$ cat src/rtl/serial_data_compare.sv
// Multi-cycle magnitude comparator: walks two WIDTH-bit operands CHUNK bits per clock, MSB first,
// stopping at the first differing chunk. Define SERIAL_CMP_SIGNED_EN for two's-complement operands.
module serial_data_compare #(
  parameter int WIDTH = 16,
  parameter int CHUNK = 4
) (
  input  logic             iClk,
  input  logic             iRst,
  input  logic             iStart,
  input  logic [WIDTH-1:0] iData_a,
  input  logic [WIDTH-1:0] iData_b,
  input  logic [2:0]       iData,
  output logic             oBusy,
  output logic             oValid,
  output logic [2:0]       oData
);

  localparam int NCHUNK = WIDTH / CHUNK;
  localparam int CNT_W  = $clog2(NCHUNK + 1);

  typedef enum logic [1:0] {
    IDLE = 2'd0,
    RUN  = 2'd1,
    DONE = 2'd2
  } state_t;

  state_t           stateReg, stateNext;
  logic [WIDTH-1:0] saReg, saNext;
  logic [WIDTH-1:0] sbReg, sbNext;
  logic [2:0]       casReg, casNext;
  logic [2:0]       dataReg, dataNext;
  logic [CNT_W-1:0] cntReg, cntNext;

  logic [WIDTH-1:0] aIn, bIn;
  logic [CHUNK-1:0] topA, topB;
  logic             casOneHot;

`ifdef SERIAL_CMP_SIGNED_EN
  // Flipping the sign bit maps two's-complement order onto unsigned order.
  localparam logic [WIDTH-1:0] MSB_MASK = WIDTH'(1) << (WIDTH - 1);
  assign aIn = iData_a ^ MSB_MASK;
  assign bIn = iData_b ^ MSB_MASK;
`else
  assign aIn = iData_a;
  assign bIn = iData_b;
`endif

  assign topA      = saReg[WIDTH-1 -: CHUNK];
  assign topB      = sbReg[WIDTH-1 -: CHUNK];
  assign casOneHot = (casReg == 3'b100) || (casReg == 3'b010) || (casReg == 3'b001);

  always_ff @(posedge iClk) begin
    if (iRst) begin
      stateReg <= IDLE;
      saReg    <= '0;
      sbReg    <= '0;
      casReg   <= '0;
      dataReg  <= '0;
      cntReg   <= '0;
    end else begin
      stateReg <= stateNext;
      saReg    <= saNext;
      sbReg    <= sbNext;
      casReg   <= casNext;
      dataReg  <= dataNext;
      cntReg   <= cntNext;
    end
  end

  always_comb begin
    stateNext = stateReg;
    saNext    = saReg;
    sbNext    = sbReg;
    casNext   = casReg;
    dataNext  = dataReg;
    cntNext   = cntReg;
    unique case (stateReg)
      IDLE: begin
        if (iStart) begin
          saNext    = aIn;
          sbNext    = bIn;
          casNext   = iData;
          cntNext   = CNT_W'(NCHUNK);
          stateNext = RUN;
        end
      end
      RUN: begin
        if (topA > topB) begin
          dataNext  = 3'b100;
          stateNext = DONE;
        end else if (topA < topB) begin
          dataNext  = 3'b001;
          stateNext = DONE;
        end else if (cntReg > CNT_W'(1)) begin
          saNext  = saReg << CHUNK;
          sbNext  = sbReg << CHUNK;
          cntNext = cntReg - CNT_W'(1);
        end else begin
          // Fully equal: defer to the cascade input, but only trust it when one-hot.
          dataNext  = casOneHot ? casReg : 3'b010;
          stateNext = DONE;
        end
      end
      DONE: begin
        stateNext = IDLE;
      end
      default: begin
        stateNext = IDLE;
      end
    endcase
  end

  assign oBusy  = (stateReg != IDLE);
  assign oValid = (stateReg == DONE);
  assign oData  = dataReg;

endmodule

$ cat config.mk
export PLATFORM = asap7
export DESIGN_NAME = serial_data_compare
export DESIGN_NICKNAME = d
export VERILOG_FILES = /design/src/rtl/serial_data_compare.sv
export SDC_FILE = /design/constraint.sdc
export NUM_CORES = 1
export LEC_CHECK = 0
export BUFFER_PORTS_ARGS = -buffer_cell BUFx3_ASAP7_75t_R
export CORE_MARGIN = 2
export CORE_UTILIZATION = 55
export CORNER = BC
export CTS_CLUSTER_SIZE = 8
export DETAILED_ROUTE_END_ITERATION = 16
export PLACE_DENSITY = 0.85
export SLEW_MARGIN = 20
export SYNTH_ARGS = -nofsm -noshare
export SYNTH_HDL_FRONTEND = slang
export SYNTH_SLANG_ARGS = --single-unit
export TNS_END_PERCENT = 10
$ cat constraint.sdc
# times in ps, capacitances in fF
create_clock -name iClk -period 600 [get_ports iClk]
set_clock_uncertainty 10 [all_clocks]
set_input_delay 150 -clock iClk [delete_from_list [all_inputs] [get_ports iClk]]
set_output_delay 150 -clock iClk [all_outputs]
set_load 2 [all_outputs]
# Word level (Yosys, flattened, before mapping)
# Index checks and enable logic that the tools add are counted.
# totals
reg_bits	43
memories	0
ramBits	0
out_inout_bits	5
in_bits	38
mem_bits_ro	0
word_cells	54
latch_bits	0
# classes
eq_ne	11
reduce_logical	9
muxes	24
magnitude_cmp	3
n_bitwise	0
shift	0
add_sub_neg	1
multipliers	0
n_div	0
# op_table
op	count
2-to-1 mux 16 bit	8
one-hot mux 16 bit (2 select lines)	2
2-to-1 mux 3 bit	8
2-to-1 mux 2 bit	4
inequality test 2 bit, second input constant	4
one-hot mux 3 bit (2 select lines)	1
AND reduction 2 bit	3
AND reduction 5 bit	1
> comparator 4 bit	1
< comparator 4 bit	1
inequality test 4 bit, second input constant	1
one-hot mux 2 bit (2 select lines)	1
nonzero test 2 bit	2
equality test 3 x 1 -> 1 bit, second input constant	1
equality test 3 x 2 -> 1 bit, second input constant	1
equality test 3 bit, second input constant	1
> comparator 3 x 1 -> 1 bit, second input constant	1
inequality test 3 bit, second input constant	1
subtractor 3 x 1 -> 3 bit, second input constant	1
equality test 2 x 1 -> 1 bit, second input constant	1
equality test 2 bit, second input constant	1
logical NOT 2 bit	1
logical OR 1 bit	2

# Depth between registers and ports, before layout
# Gate-level depths: netlist of the first run.
# depth
ltp_word	7
mapped_depth	7
depth_no_buf	5

# Worst setup path before layout of the first run
# No wires, ideal clock.
# synth_timing
path_type	input port to flip-flop
start	input iStart
end	register saReg[13]
required_time_ps	576.8
path_slack_ps	308.6
t_arrival_ps	268.2
cell_stages	7
n_path_buf	3
setup_time_ps	13.2
cell_sequence	AND3x1 > BUFx2 > AO21x1 > BUFx6f > BUFx6f > OA211x2 > AOI211x1
# synth_via
elab_chain_cells	2
# synth_rtl
element	line_no	rtl
start, declared	9	input logic iStart,
inequality test 2 bit (no line)	n/a	
AND reduction 5 bit (no line)	n/a	
end signal, assigned	62	saReg <= saNext;
end, declared	28	logic [WIDTH-1:0] saReg, saNext;
# Every way passes these cells.
# A chain may end at the register's enable or synchronous reset.

# Final worst setup path of the first run
# layout_timing
start	input iStart
end	register sbReg[4]
# layout_via
elab_chain_cells	2
# layout_rtl
element	line_no	rtl
inequality test 2 bit (no line)	n/a	
AND reduction 5 bit (no line)	n/a	
end signal, assigned	63	sbReg <= sbNext;
end, declared	29	logic [WIDTH-1:0] sbReg, sbNext;
# Every way passes these cells.

==> out/results.ini, run 1 <==
[outcome]
status = complete, no violations

[drt]
drcViolationCount = 0
drt-pass1-iter-count = 4
finalWirelength_um = 574
ant_nets = 0
wl_m2_um = 207
drtIter0Drc = 93
wl_per_cell_um = 1.840
m4_length_um = 61
route.m3.wl_um = 268
via_per_inst = 6.888
vias = 2149

[clock_network]
cts.sinks = 43
h-tree-depth = 2
postCtsSetupBuffers = 0
worstSkewPairLatency_ps = 40
max-clock-path-buffers = 2
postCtsHoldBufs = 0
cts.repair.resized = 0
cts_tree = built
cts_buffers = 5
cts_root_buf = BUFx2
path_clk_slew_ps = 27

[global_routing]
grt_pass1_wl_um = 946
grt_pass1_vias = 2090
overflow = 0
grt_max_degree = 36
track_usage = 0.05244

[final_layout]
multi_input_area_um2 = 17.95
seqCellArea_um2 = 12.54
nNetsFinal = 295
final_cell_mix = DFFHQNx1, BUFx3, NAND2x1
diodes = 0
n_fill_cell = 295
fin_util = 0.6669
drive_above_1_share = 0.3760
syn_to_final_growth_pct = 14.32

[yosys]
ys_types = 29
synthSimpleGateAreaFrac = 0.2004
yosys_warnings = 1
synth.cell_area_um2 = 32.38
synth_comb_area_leader = compound AO/OA/AOI/OAI gates
synth-compound-area-share = 0.3129
synthCells = 223
synth_xor_area_frac = 0.04097
synthAdderAreaFrac = 0
syn_area_per_cell_um2 = 0.1452
synth.net_count = 261
synth_seq_cells = 43
ys_seq_area_frac = 0.3872
synthFlopType = DFFHQNx1
synthArstFlopShare = 0

[critical_path]
cpPeakStageDelay_ps = 73
crit_chain = BUFx3, AND3x1, AO21x1, OA211x2, AOI211x1
cpMaxStageDelayCell = AO21x1
critPathMaxFanout = 29
rr_worst_depth = 4
crit_start = iStart
start_kind = input port
critical_path_buf_inv_count = 1
r2r_slack_ps = 326
r2r-start = stateReg[1]
reg2reg_to = sbReg[4]
required_ps = 617
arrival_ps = 354
crit_family = compound AO/OA/AOI/OAI gates
path_class = input port to flop
end_kind = flop

[floorplan]
pin_count = 43
initial_core_util = 0.5834
placementRows = 27
die_area_um2 = 136.3
core_um2 = 55.51
fp.dieH_um = 11.67
die_w_um = 11.67

[power]
p_switching_w = 0.00007361
sequentialPowerShare = 0.524
peakVddDrop_mv = 1.547
power_density_nw_per_um2 = 6710
combPwrFrac = 0.253
p_leak_nw = 20.51
swShare = 0.2963
p_clk_frac = 0.224
p_int_w = 0.0001748

[place]
port_buffers = 42
place.gp.congestion = 0.5533
hpwl_um = 423.6

[min_path]
hold_path_depth = 1
hp-class = flop to flop
holdPathEnd = saReg[6]
min_from = saReg[6]

[sta]
fin_setup_tns_ps = 0
setup_viol = 0
hold_viol = 0
fin_crit_sh = 0.5623
max_freq_mhz = 2964
rsz0062_at_grt = false
slew_viol_final = 0
relSlewSlack = 0.5979
period_needed_ps = 337.4
worst_pin_slew_ps = 128.7

[job]
drv_cap = 0

registers in the layout (all words and copies together) (netlist names):
name      count
saReg        16
casReg        3
stateReg      2
cntReg        3
oData         3
sbReg        16
worst register-to-register path: stages, from the launching register on:
cell,delay [ps]
DFFHQNx1,53
AND3x1,59
AO21x1,74
OA211x2,56
AOI211x1,12
worst max-delay path by stage:
stage	to	cells after the start
detailed placement	sbReg[7]	5
global placement	sbReg[7]	5
global route	saReg[12]	5
CTS	saReg[12]	5
floorplan	saReg[13]	7
finish	sbReg[4]	5
layer usage:
layer | global-route usage | share of wire
M2 | 0.1072 | 0.36
M3 | 0.09562 | 0.47
M4 | 0.03082 | 0.11
M5 | 0.02412 | 0.064
M6 | 0 | 0
M7 | 0 | 0
kinds of logic after synthesis:
logic type,count (synthesis)
buffers and inverters,28
XOR/XNOR,8
AO/OA/AOI/OAI,74
AND/OR/NAND/NOR,70
flip-flops,43
cell usage after synthesis (all sizes together) (2+ instances only):
cell	n	share of area
OA211	28	0.10
OR3	11	0.030
AND2	6	0.018
INV	12	0.016
NAND2	41	0.11
AOI211	24	0.13
NOR2	3	0.0099
OA21	3	0.0095
AOI221	2	0.013
BUF	16	0.042
AND3	5	0.014
AOI21	10	0.036
XOR2	4	0.020
DFFHQN	43	0.39
XNOR2	4	0.021
AO21	3	0.0081
power groups by stage:
stage	clock network, W	logic (W)	registers [W]
finish	0.0000556	0.0000627	0.000130
global route	0.0000599	0.0000657	0.000131
detailed placement	0	0.0000627	0.000134
global placement	0	0.0000622	0.000134
floorplan	0	0.0000525	0.000133
CTS	0.0000561	0.0000629	0.000130
final cells by class:
type                    count  area share
repair buffers             43      0.1016
inverters                  12     0.01418
clock buffers               8     0.01812
multi-input cells         152      0.4848
flip-flops and latches     43      0.3387
well taps                  54     0.04254
metrics by stage:
| step | area (um2) | std cells | hold WS [ps] | total power (W) | worst slack [ps] |
|---|---|---|---|---|---|
| 5_1_grt | 37.02 | 312 | 32.25 | 0.0002564 | 254.1 |
| 4_1_cts | 37.02 | 312 | 30.71 | 0.0002490 | 260.0 |
| 3_3_place_gp | 36.35 | 304 | 29.38 | 0.0001962 | 222.3 |
| 2_1_floorplan | 32.38 | 223 | 28.22 | 0.0001855 | 308.6 |
| 3_5_place_dp | 36.35 | 304 | 29.44 | 0.0001969 | 221.5 |
| 6_report | 37.02 | 312 | 30.58 | 0.0002484 | 262.6 |
No activity file was read; power rests on OpenSTA's default activity.
==> inputs of run 2 (changes only) <==
--- a/config.mk
+++ b/config.mk
@@ -5,13 +5,14 @@
 export SDC_FILE = /design/constraint.sdc
 export NUM_CORES = 1
 export LEC_CHECK = 0
+export ABC_AREA = 1
 export BUFFER_PORTS_ARGS = -buffer_cell BUFx3_ASAP7_75t_R
 export CORE_MARGIN = 2
-export CORE_UTILIZATION = 55
+export CORE_UTILIZATION = 52
 export CORNER = BC
 export CTS_CLUSTER_SIZE = 8
 export DETAILED_ROUTE_END_ITERATION = 16
-export PLACE_DENSITY = 0.85
+export PLACE_DENSITY = 0.84
 export SLEW_MARGIN = 20
 export SYNTH_ARGS = -nofsm -noshare
 export SYNTH_HDL_FRONTEND = slang
==> constraint.sdc (replaced) <==
# times in ps, capacitances in fF
create_clock -name iClk -period 270 [get_ports iClk]
set_clock_uncertainty 10 [all_clocks]
set_input_delay 67.5 -clock iClk [delete_from_list [all_inputs] [get_ports iClk]]
set_output_delay 67.5 -clock iClk [all_outputs]
set_load 2 [all_outputs]
==> run 2 against run 1 <==
Register-to-register slack worse by 280 ps. Synthesized cell count grew 43%. Worst setup slack got worse by 210 ps. Combinational power grew to 3.7 times the previous value. Die area increased by 16%. Area after synthesis rose by 18%. Cell count rose by 35%. Power rose to 2.6 times the previous value. Utilization decreased by 5.4 points. Largest cell class unchanged.
==> out/results.ini, run 2 <==
[outcome]
status = complete, no violations  ; unchanged

[yosys]
yosysTopAreaCellShare = 0.3284  ; was 0.3872
synth.cell_area_um2 = 38.19  ; was 32.38 um2
synthCells = 318  ; was 223
synthArstFlopShare = 0  ; unchanged
syn_area_per_cell_um2 = 0.1201  ; was 0.1452 um2
synth.net_count = 356  ; was 261
ys_seq_area_frac = 0.3284  ; was 0.3872
synth_seq_cells = 43  ; unchanged
synthTopCellsByCount = NOR2x1, INVx1, DFFHQNx1, OAI21x1, AO21x1  ; was DFFHQNx1, NAND2x1, OA211x2, AOI211x1, INVx1
synthFlopType = DFFHQNx1  ; unchanged
ys_types = 19  ; was 29
yosys.area.top_type = DFFHQNx1  ; unchanged
synth.area.top_cells = DFFHQNx1, NOR2x1, OAI21x1, NOR2x2, AO21x1  ; was DFFHQNx1, AOI211x1, NAND2x1, OA211x2, AOI21x1
yosysMostFrequentCell = NOR2x1  ; was DFFHQNx1
yosys_warnings = 1  ; unchanged

[clock_network]
cts_buffers = 5  ; unchanged
cts_tree = built  ; unchanged
postCtsSetupBuffers = 0  ; unchanged
cts.sinks = 43  ; unchanged
cts_root_buf = BUFx2  ; unchanged
worstSkewPairLatency_ps = 41  ; was 40 ps
cts.repair.resized = 0  ; unchanged
path_clk_slew_ps = 29  ; was 27 ps
max-clock-path-buffers = 2  ; unchanged
postCtsHoldBufs = 0  ; unchanged
h-tree-depth = 2  ; unchanged

[final_layout]
diodes = 0  ; unchanged
final_common_cell = NOR2x1
top_regs = saReg: 16 flops, sbReg: 16 flops  ; unchanged
syn_to_final_growth_pct = 13.97  ; was 14.32%
nNetsFinal = 397  ; was 295
final_cell_mix = NOR2x1, INVx1, BUFx3  ; was DFFHQNx1, BUFx3, NAND2x1
seqCellArea_um2 = 12.54  ; unchanged
fin_util = 0.6133  ; was 0.6669
multi_input_area_um2 = 22.02  ; was 17.95 um2
drive_above_1_share = 0.2646  ; was 0.3760
n_fill_cell = 386  ; was 295

[floorplan]
fp.dieH_um = 12.57  ; was 11.67 um
die_area_um2 = 158.0  ; was 136.3 um2
pin_count = 43  ; unchanged
placementRows = 31  ; was 27
initial_core_util = 0.5381  ; was 0.5834
core_um2 = 70.96  ; was 55.51 um2
die_w_um = 12.57  ; was 11.67 um

[sta]
fin_crit_sh = 0.8189
slew_viol_final = 0  ; unchanged
max_freq_mhz = 4523
worst_pin_slew_ps = 124.4  ; was 128.7 ps
period_needed_ps = 221.1
rsz0062_at_grt = false  ; unchanged
fin_setup_tns_ps = 0  ; unchanged
relSlewSlack = 0.6113  ; was 0.5979
setup_viol = 0  ; unchanged
hold_viol = 0  ; unchanged

[critical_path]
crit_family = flip-flops  ; was compound AO/OA/AOI/OAI gates
cpMaxStageDelayCell = DFFHQNx1  ; was AO21x1
arrival_ps = 243  ; was 354 ps
end_kind = flop  ; unchanged
critPathMaxFanout = 10  ; was 29
crit_chain = XOR2x2, NOR2x2, NAND3x2, OAI21x1, BUFx3, OAI21x1, NOR2x2  ; was BUFx3, AND3x1, AO21x1, OA211x2, AOI211x1
critical_path_buf_inv_count = 1  ; unchanged
start_kind = flop  ; was input port
required_ps = 292  ; was 617 ps
cpPeakStageDelay_ps = 52  ; was 73 ps
path_class = flop to flop  ; was input port to flop

[drt]
wl_per_cell_um = 1.380  ; was 1.840 um
drt-pass1-iter-count = 2  ; was 4
finalWirelength_um = 581  ; was 574 um
wl_m2_um = 202  ; was 207 um
ant_nets = 0  ; unchanged
m4_length_um = 57  ; was 61 um
drtIter0Drc = 58  ; was 93
vias = 2352  ; was 2149
route.m3.wl_um = 285  ; was 268 um
via_per_inst = 5.587  ; was 6.888
drcViolationCount = 0  ; unchanged
routed.top_layer = M5  ; unchanged

[min_path]
hp-class = input port to flop  ; was flop to flop

[power]
p_leak_nw = 24.32  ; was 20.51 nW
power_density_nw_per_um2 = 14560  ; was 6710 nW/um2
peakVddDrop_mv = 3.541  ; was 1.547 mV

[place]
place.gp.congestion = 0.5372  ; was 0.5533
port_buffers = 42  ; unchanged
hpwl_um = 469.1  ; was 423.6 um

[global_routing]
grt_pass1_vias = 2341  ; was 2090
overflow = 0  ; unchanged
track_usage = 0.04654  ; was 0.05244
grt_pass1_wl_um = 995  ; was 946 um
grt_max_degree = 51  ; was 36

[job]
drv_cap = 0  ; unchanged

==> run 2: path summary, 6_finish.rpt <==
kind,startpoint,to,slack (ps),cells after the start
worst max register to register,sbReg[15],sbReg[13],49,7
worst min-delay path,iData[2],casReg[2],28,2
worst max-delay path,sbReg[15],sbReg[13],49,7
worst min register to register,oData[1],oData[1],36,2
==> run 2: logic make-up (layout without fill, tap and decap cells) <==
logic type / after synthesis / count (layout) / synth area share
simple gates: 125 / 125 / 0.3288
xor+xnor: 8 / 8 / 0.03398
flops: 43 / 43 / 0.3284
compound gates: 78 / 78 / 0.2138
buf+inv: 64 / 105 / 0.09507
==> run 2: final cells by class <==
cell class | instances | share of cell area
clock buffer | 6 | 0.01005
multi-input combinational | 211 | 0.5059
timing repair buffer | 50 | 0.1045
tap | 62 | 0.04154
clock inverter | 1 | 0.001675
inverter | 48 | 0.04824
sequential | 43 | 0.2881
==> run 2: where the power goes <==
group	leakage [nW]	switching [W]	internal [W]
sequential	6.94	0.0000214	0.000273
combinational	17.1	0.000133	0.0000968
clock	0.310	0.0000772	0.0000320
total	24.3	0.000231	0.000402
==> run 2: metal layers <==
layer | vias up | GRT usage
M1 | 1051 | -
M2 | 1189 | 0.08609
M3 | 80 | 0.09263
M4 | 32 | 0.02697
M5 | 0 | 0.02186
M6 | 0 | 0
M7 | - | 0
==> run 2: worst register-to-register path: cells and delay by family, from the launching register on <==
kind / cells / stage delay (ps)
simple gates: 3 / 33
compound gates: 2 / 51
xor+xnor: 1 / 31
flops: 1 / 52
buf+inv: 1 / 36
==> run 2: through the flow <==
stage,cell area (um2),setup slack [ps],hold slack (ps),instances,power (W)
after global placement,43.01,44.74,35.20,414,0.0005318
final,43.52,48.89,27.89,421,0.0006335
after global routing,43.52,40.78,25.71,421,0.0006546
after CTS,43.52,50.01,27.60,421,0.0006372
after detailed placement,43.01,42.40,35.61,414,0.0005351
after floorplan,38.19,64.68,34.06,318,0.0005045
